$ cat src/rtl/tetris_pkg.sv
// Shared board geometry, scan-state encoding and cell index helper
// for the tetris core and its display-side consumers.
package tetris_pkg;

    localparam int COLS = 10;
    localparam int ROWS = 20;

    typedef logic [4:0] state_t;

    localparam state_t S_I     = 5'b00001;
    localparam state_t S_LOAD  = 5'b00010;
    localparam state_t S_SCAN  = 5'b00100;
    localparam state_t S_BLANK = 5'b01000;
    localparam state_t S_DONE  = 5'b10000;

    function automatic int blk_idx(input int r, input int c);
        return r * COLS + c;
    endfunction

endpackage

$ cat src/rtl/row_full_detect.sv
// Flags a board row whose cells are all occupied.
module row_full_detect #(
    parameter int W = 10
) (
    input  logic [W-1:0] i_row,
    output logic         o_full
);

    assign o_full = &i_row;

endmodule

$ cat src/rtl/tetris_row_scan.sv
// Snapshots the board and scans it row by row onto a multiplexed matrix,
// counting completely filled rows along the way.
module tetris_row_scan
    import tetris_pkg::*;
#(
    parameter int ROW_CYCLES   = 4,
    parameter int BLANK_CYCLES = 1
) (
    input  logic                 Clk,
    input  logic                 Reset,
    input  logic                 Start,
    input  logic                 Ack,
    input  logic [COLS*ROWS-1:0] blocks,
    output logic [ROWS-1:0]      row_sel,
    output logic [COLS-1:0]      col_data,
    output logic [4:0]           full_rows,
    output logic                 q_I,
    output logic                 q_Load,
    output logic                 q_Scan,
    output logic                 q_Blank,
    output logic                 q_Done
);

    localparam int MAXC = (ROW_CYCLES > BLANK_CYCLES) ? ROW_CYCLES : BLANK_CYCLES;
    localparam int CW   = $clog2(MAXC + 1);

    localparam logic [CW-1:0] ROW_LAST = CW'(ROW_CYCLES - 1);
    localparam logic [CW-1:0] BLK_LAST = CW'(BLANK_CYCLES - 1);
    localparam logic [4:0]    ROW_END  = 5'(ROWS - 1);

    state_t               r_state;
    logic [4:0]           r_row;
    logic [CW-1:0]        r_cnt;
    logic [COLS*ROWS-1:0] r_snap;
    logic [ROWS-1:0]      r_row_sel;
    logic [COLS-1:0]      r_col;
    logic [4:0]           r_full;

    state_t               w_state_nxt;
    logic [4:0]           w_row_nxt;
    logic [CW-1:0]        w_cnt_nxt;
    logic [COLS*ROWS-1:0] w_snap_nxt;
    logic [COLS-1:0]      w_row_bits;
    logic                 w_row_full;
    logic [ROWS-1:0]      w_row_sel_nxt;
    logic [COLS-1:0]      w_col_nxt;
    logic [4:0]           w_full_nxt;

    row_full_detect #(.W(COLS)) u_full (
        .i_row  (w_row_bits),
        .o_full (w_row_full)
    );

    always_ff @(posedge Clk) begin
        if (!Reset) begin
            r_state   <= S_I;
            r_row     <= '0;
            r_cnt     <= '0;
            r_snap    <= '0;
            r_row_sel <= '0;
            r_col     <= '0;
            r_full    <= '0;
        end else begin
            r_state   <= w_state_nxt;
            r_row     <= w_row_nxt;
            r_cnt     <= w_cnt_nxt;
            r_snap    <= w_snap_nxt;
            r_row_sel <= w_row_sel_nxt;
            r_col     <= w_col_nxt;
            r_full    <= w_full_nxt;
        end
    end

    always_comb begin
        w_state_nxt = r_state;
        case (r_state)
            S_I:     if (Start) w_state_nxt = S_LOAD;
            S_LOAD:  w_state_nxt = S_SCAN;
            S_SCAN:  if (r_cnt == ROW_LAST) w_state_nxt = S_BLANK;
            S_BLANK: if (r_cnt == BLK_LAST)
                         w_state_nxt = (r_row == ROW_END) ? S_DONE : S_SCAN;
            S_DONE:  if (Ack) w_state_nxt = S_I;
            default: w_state_nxt = S_I;
        endcase
    end

    // Outputs are computed from the next state so they register in step with it
    always_comb begin
        w_row_nxt = r_row;
        if (r_state == S_LOAD)
            w_row_nxt = '0;
        else if (r_state == S_BLANK && w_state_nxt == S_SCAN)
            w_row_nxt = r_row + 5'd1;

        w_cnt_nxt = '0;
        if (w_state_nxt == r_state && (r_state == S_SCAN || r_state == S_BLANK))
            w_cnt_nxt = r_cnt + 1'b1;

        w_snap_nxt = (r_state == S_LOAD) ? blocks : r_snap;
        w_row_bits = w_snap_nxt[blk_idx(int'(w_row_nxt), 0) +: COLS];

        w_row_sel_nxt = '0;
        w_col_nxt     = '0;
        if (w_state_nxt == S_SCAN) begin
            w_row_sel_nxt = ROWS'(1) << w_row_nxt;
            w_col_nxt     = w_row_bits;
        end

        w_full_nxt = (r_state == S_LOAD) ? 5'd0 : r_full;
        if (w_state_nxt == S_SCAN && r_state != S_SCAN && w_row_full)
            w_full_nxt = w_full_nxt + 5'd1;
    end

    assign row_sel   = r_row_sel;
    assign col_data  = r_col;
    assign full_rows = r_full;
    assign q_I       = r_state[0];
    assign q_Load    = r_state[1];
    assign q_Scan    = r_state[2];
    assign q_Blank   = r_state[3];
    assign q_Done    = r_state[4];

endmodule

$ cat config.mk
export PLATFORM = ihp-sg13g2
export DESIGN_NAME = tetris_row_scan
export DESIGN_NICKNAME = d
export VERILOG_FILES = /design/src/rtl/tetris_pkg.sv /design/src/rtl/row_full_detect.sv /design/src/rtl/tetris_row_scan.sv
export SDC_FILE = /design/constraint.sdc
export NUM_CORES = 1
export LEC_CHECK = 0
export BUFFER_PORTS_ARGS = -buffer_cell sg13g2_buf_2
export CELL_PAD_IN_SITES_DETAIL_PLACEMENT = 0
export CELL_PAD_IN_SITES_GLOBAL_PLACEMENT = 1
export CORE_ASPECT_RATIO = 1.5
export CORE_MARGIN = 22
export CORE_UTILIZATION = 35
export DETAILED_ROUTE_END_ITERATION = 10
export GPL_TIMING_DRIVEN = 0
export PLACE_DENSITY_LB_ADDON = 0.1
export SKIP_LAST_GASP = 1
export SLEW_MARGIN = 10
export SYNTH_ARGS = -nofsm -noshare
export SYNTH_HDL_FRONTEND = slang
export SYNTH_SLANG_ARGS = --single-unit
$ cat constraint.sdc
create_clock -name Clk -period 3.05 [get_ports Clk]
set_clock_uncertainty 0.1 [all_clocks]
set_input_delay 0.4575 -clock Clk [delete_from_list [all_inputs] [get_ports Clk]]
set_output_delay 0.4575 -clock Clk [all_outputs]
set_load 0.02 [all_outputs]
==> flow_summary.yaml, run 1 <==
floorplan:
  initial_utilization_pct: 35.4
  ioPinCount: 244
  coreArea_um2: 67800
  fp.dieArea_um2: 94100
  nWellTaps: 0
  die_h_um: 365
  dieWidth_um: 258
  rows: 84
global_routing:
  grt_max_degree: 11
  grt_overflow: 0
  grt_pass1_vias: 13800
  grt_pass1_wl_um: 118000
  antenna_found_initial: 0
  grt.total_usage_pct: 12.0
synthesis:
  syn_inst: 1541
  ys_seq_elements: 248
  synth.distinct_cells: 38
  synth.top_cells.by_area: "dfrbpq_1, nand2_1, a21oi_1"
  synth_commonest_cells: "nand2_1, dfrbpq_1, a21oi_1, buf_1, nand3_1"
  synth-main-ff-cell: "dfrbpq_1"
  synthesis.area_um2: 24000
  synth_most_common_cell: "nand2_1"
  yosysTopAreaCell: "dfrbpq_1"
  syn_area_per_cell_um2: 15.6
  yosysWarnings: 1
  synth_seq_area_share_pct: 50.6
  synth_top_cell_area_share_pct: 50.6
final_layout:
  nets: 2462
  layout-drive-gt1-share_pct: 18.3
  n_antenna_cell: 0
  nFillCells: 4235
  area.growth.synth_to_final_pct: 32.2
  instances_no_fill: 2257
clock_network:
  clock_latency_ns: 0.27
  cts_tree: "done"
  cts_buffer_depth: 3
  cts-root-buf: "buf_16"
  htree_levels: 3
  cts_sinks: 248
  numCtsBuffers: 40
  clkSlewWorstSetupHoldPaths_ns: 0.03
worst_setup_path:
  arrival_ns: 3.12
  cp_max_fo: 8
  cp.required_ns: 3.08
  critPathLaunchType: "flop"
  end_kind: "flop"
  criticalPathCategory: "reg -> reg"
route:
  first_iter_violations: 1059
  drc: 0
  wire_per_inst_um: 38.4
  vias: 13700
  vias_per_cell: 6.09
  first_pass_iters: 5
  ant_nets: 0
  drt-total-wl_um: 86700
timing:
  finalSetupViolations: 2
  maxSlewHeadroom_pct: 81.9
  drv_slew: 0
  whs_ns: 0.193
  fin_ws_ns: -0.0376
  drv_fanout: 0
  period_share_pct: 101
  max_clock_freq_ghz: 0.324
  fin_crit_ns: 3.09
  grt_setup_unrepaired: "yes"
  hold_violations: 0
  tightest_slew_ns: 0.455
power_and_ir_drop:
  max-vdd-ir-drop_v: 0.00595
  p_leak_uw: 2.39
  powerDensity_nw_per_um2: 250
place:
  gp_congestion: 0.563
  numPortBuffers: 242
  hpwl_um: 71000
  placed_cells: 2139
status:
  violations: "setup timing"
  status: "finished, violations left"
worst_hold_path:
  worstHoldPathType: "reg -> reg"
run:
  maxCapViolCount: 0
==> sequential cells by signal (all words and copies together) (netlist names) <==
register   flops
r_snap       200
row_sel       20
r_row          5
r_cnt          3
col_data      10
full_rows      5
r_state        5
==> report_power, final <==
| group | internal, uW | total [uW] | switching (uW) |
|---|---|---|---|
| Clock | 1960 | 3010 | 1050 |
| Sequential | 4490 | 4520 | 33.0 |
| Combinational | 158 | 401 | 243 |
==> worst max-delay path, cell delays in order (launching register included) <==
cell and delay (ns):
dfrbpq_2 0.19, buf_8 0.08, nor2b_2 0.10, buf_4 0.10, nand3_1 0.17, a221oi_1 0.31, buf_4 0.19, buf_16 0.08
buf_16 0.07, buf_1 0.07, buf_1 0.07, a22oi_1 0.09, a221oi_1 0.27, a221oi_1 0.14, a221oi_1 0.19, and4_2 0.26
nand4_1 0.11, buf_4 0.11, or3_1 0.16, a21oi_2 0.06
==> cells by family after synthesis <==
| family | Yosys count | synth area share (%) |
|---|---|---|
| and+or+nand+nor | 729 | 25.0 |
| other | 1 | 0.0302 |
| AOI/OAI and AO/OA | 361 | 15.0 |
| DFF | 248 | 50.6 |
| xor gates and xnor gates | 9 | 0.544 |
| buffers and inverters | 160 | 6.37 |
| muxes | 33 | 2.49 |
==> placed cells by master, fill, tap and decap left out, types with 2 or more instances in the layout <==
cell / n
nor4_2: 5
and4_1: 7
or3_1: 3
nand4_1: 23
tiehi: 248
nor3_1: 27
buf_1: 228
buf_16: 49
a21o_1: 11
nor2_1: 45
nor3_2: 2
a21oi_1: 231
buf_8: 19
inv_1: 20
and2_1: 54
or4_1: 3
nand3b_1: 6
and3_1: 9
and2_2: 2
mux2_1: 33
xnor2_1: 6
buf_2: 293
nand2_2: 4
nand2_1: 419
or2_1: 5
buf_4: 20
nor2b_2: 2
nor2b_1: 12
nand3_1: 63
a22oi_1: 44
a21oi_2: 8
nand2b_1: 30
xor2_1: 3
o21ai_1: 31
nor4_1: 4
a221oi_1: 36
dfrbpq_1: 243
dfrbpq_2: 5
==> timing repair <==
item | CTS | global route
pin swaps | 29 | 20
setup buffers | 53 | 36
resized for setup | 71 | 36
hold buffers | 0 | 0
endpoints found under the setup margin | 210 | 90
==> layer usage <==
| layer | GRT usage [%] | vias to the layer above | wire length, um |
|---|---|---|---|
| Metal4 | 1.91 | 28 | 8540 |
| Metal2 | 29.0 | 6314 | 40900 |
| Metal5 | 0.0370 | - | 253 |
| Metal1 | - | 6674 | - |
| Metal3 | 18.3 | 730 | 37000 |
==> final timing paths <==
check	endpoint	cells after the start	slack, ns	start
worst min-delay path	r_snap[31]	2	0.19	r_snap[31]
worst max register to register	full_rows[2]	19	-0.04	r_state[3]
worst max-delay path	full_rows[2]	19	-0.04	r_state[3]
worst min register to register	r_snap[31]	2	0.19	r_snap[31]
==> stage by stage <==
stage                     power (uW)  utilization [%]  area, um^2  worst slack (ns)  setup TNS, ns
after floorplan                 4730                -       25800             0.703              0
after global placement          4920             41.3       28000          0.000680              0
after detailed placement        4950             42.5       28800             -1.06         -65.42
after CTS                       7940             46.4       31400          -0.00429       -0.00534
after global routing            8120             46.8       31800           -0.0869         -0.292
final                           7930             46.8       31800           -0.0376        -0.0478
==> final cells by class <==
type	count	area, um^2	area share (%)
plain buffers	134	1370	4.32
clock buffers	41	1860	5.86
inverters	20	109	0.343
multi-input cells	1132	10400	32.8
flip-flops and latches	248	12200	38.3
tie cells	248	1800	5.67
repair buffers	434	4040	12.7
Power figures use the tool's default switching activity.
==> run 2: changes to the inputs <==
--- a/config.mk
+++ b/config.mk
@@ -10,7 +10,7 @@
 export CELL_PAD_IN_SITES_GLOBAL_PLACEMENT = 1
 export CORE_ASPECT_RATIO = 1.5
 export CORE_MARGIN = 22
-export CORE_UTILIZATION = 35
+export CORE_UTILIZATION = 45
 export DETAILED_ROUTE_END_ITERATION = 10
 export GPL_TIMING_DRIVEN = 0
 export PLACE_DENSITY_LB_ADDON = 0.1
==> run 2 against run 1 <==
  * The run now ends clean
  * Final area fell by 1.1%
  * Sequential power barely moved
  * Via count fell by 0.36%
  * Flip-flop and latch count did not move
  * Largest power group unchanged
  * Die area fell by 19%
  * First-iteration DRC count rose by 20%
  * Critical path depth fell by 3
==> flow_summary.yaml, run 2 (synthesis results as in run 1) <==
power_and_ir_drop:
  max-vdd-ir-drop_v: 0.00429
  clock_power_share_pct: 37.6
  p_leak_uw: 1.48
  p_int_uw: 6610
  powerDensity_nw_per_um2: 251
  p_sw_uw: 1280
  switching_share_pct: 16.2
  combPwrFrac_pct: 5.1
  power_frac_seq_pct: 57.3
place:
  placed_cells: 2139
  numPortBuffers: 242
  place_area_um2: 28800
  hpwl_um: 66400
  gp_congestion: 0.578
final_layout:
  area.growth.synth_to_final_pct: 30.6
  final_common_cell: "nand2_1"
  largest_register_ff_count: 200
  n_antenna_cell: 0
  layout_common_cells: "nand2_1, buf_2, tiehi, dfrbpq_1, a21oi_1"
  instances_no_fill: 2226
  top_register: "r_snap"
  layout-drive-gt1-share_pct: 18.1
  fin_area_um2: 31400
  nets: 2431
timing:
  max_clock_freq_ghz: 0.335
  drv_slew: 0
  grt_setup_unrepaired: "no"
  period_share_pct: 98.0
  hold_violations: 0
  maxSlewHeadroom_pct: 79.0
  tightest_slew_ns: 0.526
  fin_crit_ns: 2.99
  finalSetupViolations: 0
  drv_fanout: 0
worst_setup_path:
  arrival_ns: 3.01
  criticalPathCategory: "reg -> reg"
  reg2reg_to: "full_rows[2]"
  critPathLaunchType: "flop"
  reg2reg_from: "r_state[1]"
  crit_family: "simple AND/OR/NAND/NOR gates"
  end_kind: "flop"
  crit_slowest_cell: "and4_2"
  max_stage_delay_ns: 0.26
  r2r_cells: 16
  r2r_setup_slack_ns: 0.06
  path_buf_inv: 5
  path_cells: "buf_8 -> or4_1 -> buf_1 -> buf_1 -> nor4_2 -> a221oi_1 -> buf_1 -> or2_1 -> a21oi_1 -> a221oi_1 -> a221oi_1 -> and4_2 -> nand4_1 -> buf_4 -> or3_1 -> a21oi_2"
  cp.required_ns: 3.07
  cp_max_fo: 7
route:
  wire_per_inst_um: 36.3
  ant_nets: 0
  vias_per_cell: 6.15
  vias: 13700
  metal4_length_um: 9110
  first_iter_violations: 1266
  drt-total-wl_um: 80900
  metal3_length_um: 33300
  first_pass_iters: 7
  routedLengthmetal2_um: 38100
  dr.max_layer_used: "Metal5"
  drc: 0
clock_network:
  clock_latency_ns: 0.27
  numCtsBuffers: 40
  cts_buffer_depth: 3
  htree_levels: 3
  cts_sinks: 248
  cts-root-buf: "buf_16"
  cts_tree: "done"
  clkSlewWorstSetupHoldPaths_ns: 0.02
run:
  maxCapViolCount: 0
floorplan:
  coreArea_um2: 52600
  rows: 74
  fp.dieArea_um2: 76100
  die_h_um: 327
  dieWidth_um: 233
  initial_utilization_pct: 45.7
  nWellTaps: 0
  ioPinCount: 244
worst_hold_path:
  whs_path_depth: 2
  worstHoldPathType: "reg -> reg"
  hp-start: "r_snap[196]"
  min_to: "r_snap[196]"
global_routing:
  grt_pass1_vias: 13400
  grt_overflow: 0
  grt_max_degree: 11
  grt.total_usage_pct: 13.7
  antenna_found_initial: 0
  grt_pass1_wl_um: 112000
status:
  status: "completed"
run 2: worst min-delay path, cell delays in order, from the launching register on:
cell and delay, ns:
dfrbpq_1 0.17, nand2_1 0.04, a21oi_1 0.05
run 2: area by class of cell:
class                   instances  area (um^2)
fillers                      2936        21200
repair buffers                403         3720
plain buffers                 134         1350
inverters                      20          109
flip-flops and latches        248        12200
tie cells                     248         1800
clock buffers                  41         1860
multi-input cells            1132        10400
run 2: per-stage QoR:
| step | setup slack (ns) | hold WS (ns) | util, % | total power [uW] | TNS, ns |
|---|---|---|---|---|---|
| after detailed placement | -0.964 | 0.188 | 54.7 | 4940 | -71.30 |
| final | 0.0605 | 0.194 | 59.6 | 7890 | 0 |
| after global routing | 0.00354 | 0.210 | 59.6 | 8040 | 0 |
| after floorplan | 0.703 | 0.173 | - | 4730 | 0 |
| after global placement | 0.116 | 0.182 | 53.2 | 4910 | 0 |
| after CTS | -0.0266 | 0.195 | 59.2 | 7880 | -0.0556 |
run 2: what timing repair did:
action,CTS,global route
resized for setup,57,39
setup endpoints to repair,189,101
pin swaps,17,27
hold buffers,0,0
setup buffers,33,20
run 2: worst max-delay path by stage:
stage / from / to / slack, ns / depth (start not counted)
floorplan: r_state[1] / full_rows[2] / 0.70 / 17
global placement: r_state[1] / full_rows[2] / 0.12 / 15
detailed placement: r_state[1] / full_rows[3] / -0.96 / 21
CTS: r_state[2] / full_rows[3] / -0.03 / 19
global route: r_state[1] / full_rows[2] / 0.004 / 18
finish: r_state[1] / full_rows[2] / 0.06 / 16
run 2: power groups by stage:
stage / clock [uW] / combinational [uW] / sequential [uW]
finish: 2970 / 401 / 4530
global route: 3070 / 441 / 4530
CTS: 2970 / 389 / 4520
detailed placement: 0 / 378 / 4560
global placement: 0 / 349 / 4560
floorplan: 0 / 184 / 4540
run 2: routing by layer:
layer	vias to the layer above	track usage, %
Metal5	-	0.0591
Metal4	33	2.85
Metal3	811	20.2
Metal2	6249	33.5
Metal1	6604	-
==> run 3: changes to the inputs <==
--- a/config.mk
+++ b/config.mk
@@ -5,12 +5,13 @@
 export SDC_FILE = /design/constraint.sdc
 export NUM_CORES = 1
 export LEC_CHECK = 0
+export ABC_AREA = 1
 export BUFFER_PORTS_ARGS = -buffer_cell sg13g2_buf_2
 export CELL_PAD_IN_SITES_DETAIL_PLACEMENT = 0
 export CELL_PAD_IN_SITES_GLOBAL_PLACEMENT = 1
 export CORE_ASPECT_RATIO = 1.5
 export CORE_MARGIN = 22
-export CORE_UTILIZATION = 45
+export CORE_UTILIZATION = 44
 export DETAILED_ROUTE_END_ITERATION = 10
 export GPL_TIMING_DRIVEN = 0
 export PLACE_DENSITY_LB_ADDON = 0.1
==> run 3 against run 2 <==
  * Synthesized area decreased by 2.3%
  * Sequential power is 0.9% higher
  * Total power grew 3.0%
  * Setup slack improved by 0.12 ns
  * Register-to-register slack improved by 0.12 ns
  * Flip-flop and latch count unchanged
  * First-iteration DRC count down 26%
  * Cell count decreased by 0.40%
  * Synthesized cell count is 1.2% higher
  * Highest routed layer unchanged
  * Sequential share of layout area rose by 0.56 points
  * Clock power barely moved
==> flow_summary.yaml, run 3 <==
global_routing:
  grt_max_degree: 9
  grt_overflow: 0
  grt.total_usage_pct: 12.7
  antenna_found_initial: 0
  grt_pass1_wl_um: 103000
  grt_pass1_vias: 12400
place:
  gp_congestion: 0.540
  hpwl_um: 61100
  place_area_um2: 28200
  placed_cells: 2145
  dp_slack_ns: -0.652
  numPortBuffers: 242
synthesis:
  synth.top_cells.by_area: "dfrbpq_1, nor2_1, nand2b_1"
  synth_commonest_cells: "nor2_1, dfrbpq_1, nand2b_1, o21ai_1, nand2_1"
  synthesis.area_um2: 23500
  synth_top_cell_area_share_pct: 51.8
  yosys.area_share.simple_pct: 33.3
  ys_seq_elements: 248
  synth_most_common_cell: "nor2_1"
  synth_xor_area_share_pct: 0
  syn_area_per_cell_um2: 15.1
  synth-main-ff-cell: "dfrbpq_1"
  yosysWarnings: 1
  synth-compound-area-share_pct: 9.04
  synth.area.mux_share_pct: 0
  yosysTopAreaCell: "dfrbpq_1"
  synth.distinct_cells: 29
  synth_seq_area_share_pct: 51.8
  syn_inst: 1559
  synth_comb_area_leader: "simple AND/OR/NAND/NOR gates"
worst_setup_path:
  crit_family: "simple AND/OR/NAND/NOR gates"
  reg2reg_from: "r_cnt[0]"
  cpMostUsedCell: "buf_4"
  crit_start: "r_cnt[0]"
  crit_slowest_cell: "dfrbpq_1"
  critPathCapture: "full_rows[3]"
  critical_path_depth: 26
  cp_max_fo: 8
  arrival_ns: 2.92
  max_stage_delay_ns: 0.20
  r2r_setup_slack_ns: 0.18
  cp.required_ns: 3.09
  criticalPathCategory: "reg -> reg"
  reg2reg_to: "full_rows[3]"
  r2r_cells: 26
  end_kind: "flop"
  path_buf_inv: 10
  critPathLaunchType: "flop"
timing:
  hold_violations: 0
  drv_slew: 0
  max_clock_freq_ghz: 0.348
  tightest_slew_ns: 0.400
  maxSlewHeadroom_pct: 84.1
  drv_fanout: 0
  fin_ws_ns: 0.176
  period_share_pct: 94.2
  fin_crit_ns: 2.87
  whs_ns: 0.201
  finalSetupViolations: 0
power_and_ir_drop:
  p_sw_uw: 1390
  max-vdd-ir-drop_v: 0.0136
  p_leak_uw: 1.52
  powerDensity_nw_per_um2: 263
  combPwrFrac_pct: 7.2
  power_frac_seq_pct: 56.2
  switching_share_pct: 17.0
  p_int_uw: 6740
  clock_power_share_pct: 36.6
floorplan:
  initial_utilization_pct: 44.6
  dieWidth_um: 233
  die_h_um: 327
  ioPinCount: 244
  rows: 74
  nWellTaps: 0
  coreArea_um2: 52600
  fp.dieArea_um2: 76000
final_layout:
  final_common_cell: "nor2_1"
  n_antenna_cell: 0
  nFillCells: 3040
  area.growth.synth_to_final_pct: 31.9
  regArea_um2: 12200
  multi_input_area_um2: 10000
  nets: 2422
  instances_no_fill: 2217
  top_register: "r_snap"
  layout_common_cells: "nor2_1, buf_2, tiehi, dfrbpq_1, nand2b_1"
  largest_register_ff_count: 200
  fin_area_um2: 31000
  layout-drive-gt1-share_pct: 24.2
route:
  drc: 0
  ant_nets: 0
  first_iter_violations: 935
  wire_per_inst_um: 33.9
  drt-total-wl_um: 75100
  vias_per_cell: 5.62
  first_pass_iters: 5
  vias: 12500
clock_network:
  clkSlewWorstSetupHoldPaths_ns: 0.02
  ctsHoldBuffers: 0
  numCtsBuffers: 40
  cts_tree: "done"
  clock_latency_ns: 0.26
  cts_buffer_depth: 3
  htree_levels: 3
  cts_sinks: 248
  cts-root-buf: "buf_16"
worst_hold_path:
  worstHoldPathType: "reg -> reg"
  whs_path_depth: 1
run:
  maxCapViolCount: 0
status:
  status: "completed"
[run 3: power groups by stage]
stage          registers [uW]  clock network (uW)  logic (uW)
2_1_floorplan            4600                   0         306
3_3_place_gp             4600                   0         525
3_5_place_dp             4600                   0         555
4_1_cts                  4570                2970         565
5_1_grt                  4570                3090         650
6_report                 4570                2970         589
[run 3: kinds of logic (layout without fill, tap and decap cells)]
group	count (synthesis)	in the layout
compound gates	232	232
buf+inv	152	563
flops	248	248
other cells	1	248
simple gates	926	926
[run 3: worst register-to-register path, delay by kind of cell (launching register included)]
kind,cells,stage delay [ns]
AND/OR/NAND/NOR,16,1.41
flip-flops,1,0.20
buffers and inverters,10,1.04
[run 3: worst min path at each step]
stage                           to  slack [ns]  startpoint
final                     r_cnt[0]        0.20    r_cnt[0]
after global routing      r_cnt[0]        0.22    r_cnt[0]
after CTS                 r_cnt[0]        0.20    r_cnt[0]
after detailed placement  r_cnt[0]        0.19    r_cnt[0]
after global placement    r_cnt[0]        0.18    r_cnt[0]
after floorplan           r_cnt[0]        0.17    r_cnt[0]
[run 3: area by class of cell]
class | instances | area share [%]
sequential | 248 | 39.3
tie | 248 | 5.82
buffer | 105 | 3.81
multi-input combinational | 1158 | 32.5
clock buffer | 41 | 6.01
inverter | 45 | 0.821
timing repair buffer | 372 | 11.8
[run 3: what timing repair did]
item	4_1_cts	5_1_grt
pin swaps	7	16
resized for setup	72	94
setup buffers	11	22
endpoints found under the setup margin	5	5
[run 3: stage by stage]
step           utilization [%]  setup TNS, ns  power (uW)
6_report                  58.8              0        8130
4_1_cts                   57.6              0        8110
5_1_grt                   58.8        -0.0991        8310
2_1_floorplan                -              0        4910
3_5_place_dp              53.5          -2.65        5160
3_3_place_gp              52.2              0        5130
[run 3: per-layer routing]
| metal | global-route usage, % | vias to the layer above | wire [um] |
|---|---|---|---|
| Metal1 | - | 6237 | - |
| Metal3 | 18.8 | 491 | 30800 |
| Metal2 | 33.3 | 5714 | 39300 |
| Metal5 | 0 | - | 102 |
| Metal4 | 0.580 | 17 | 4880 |
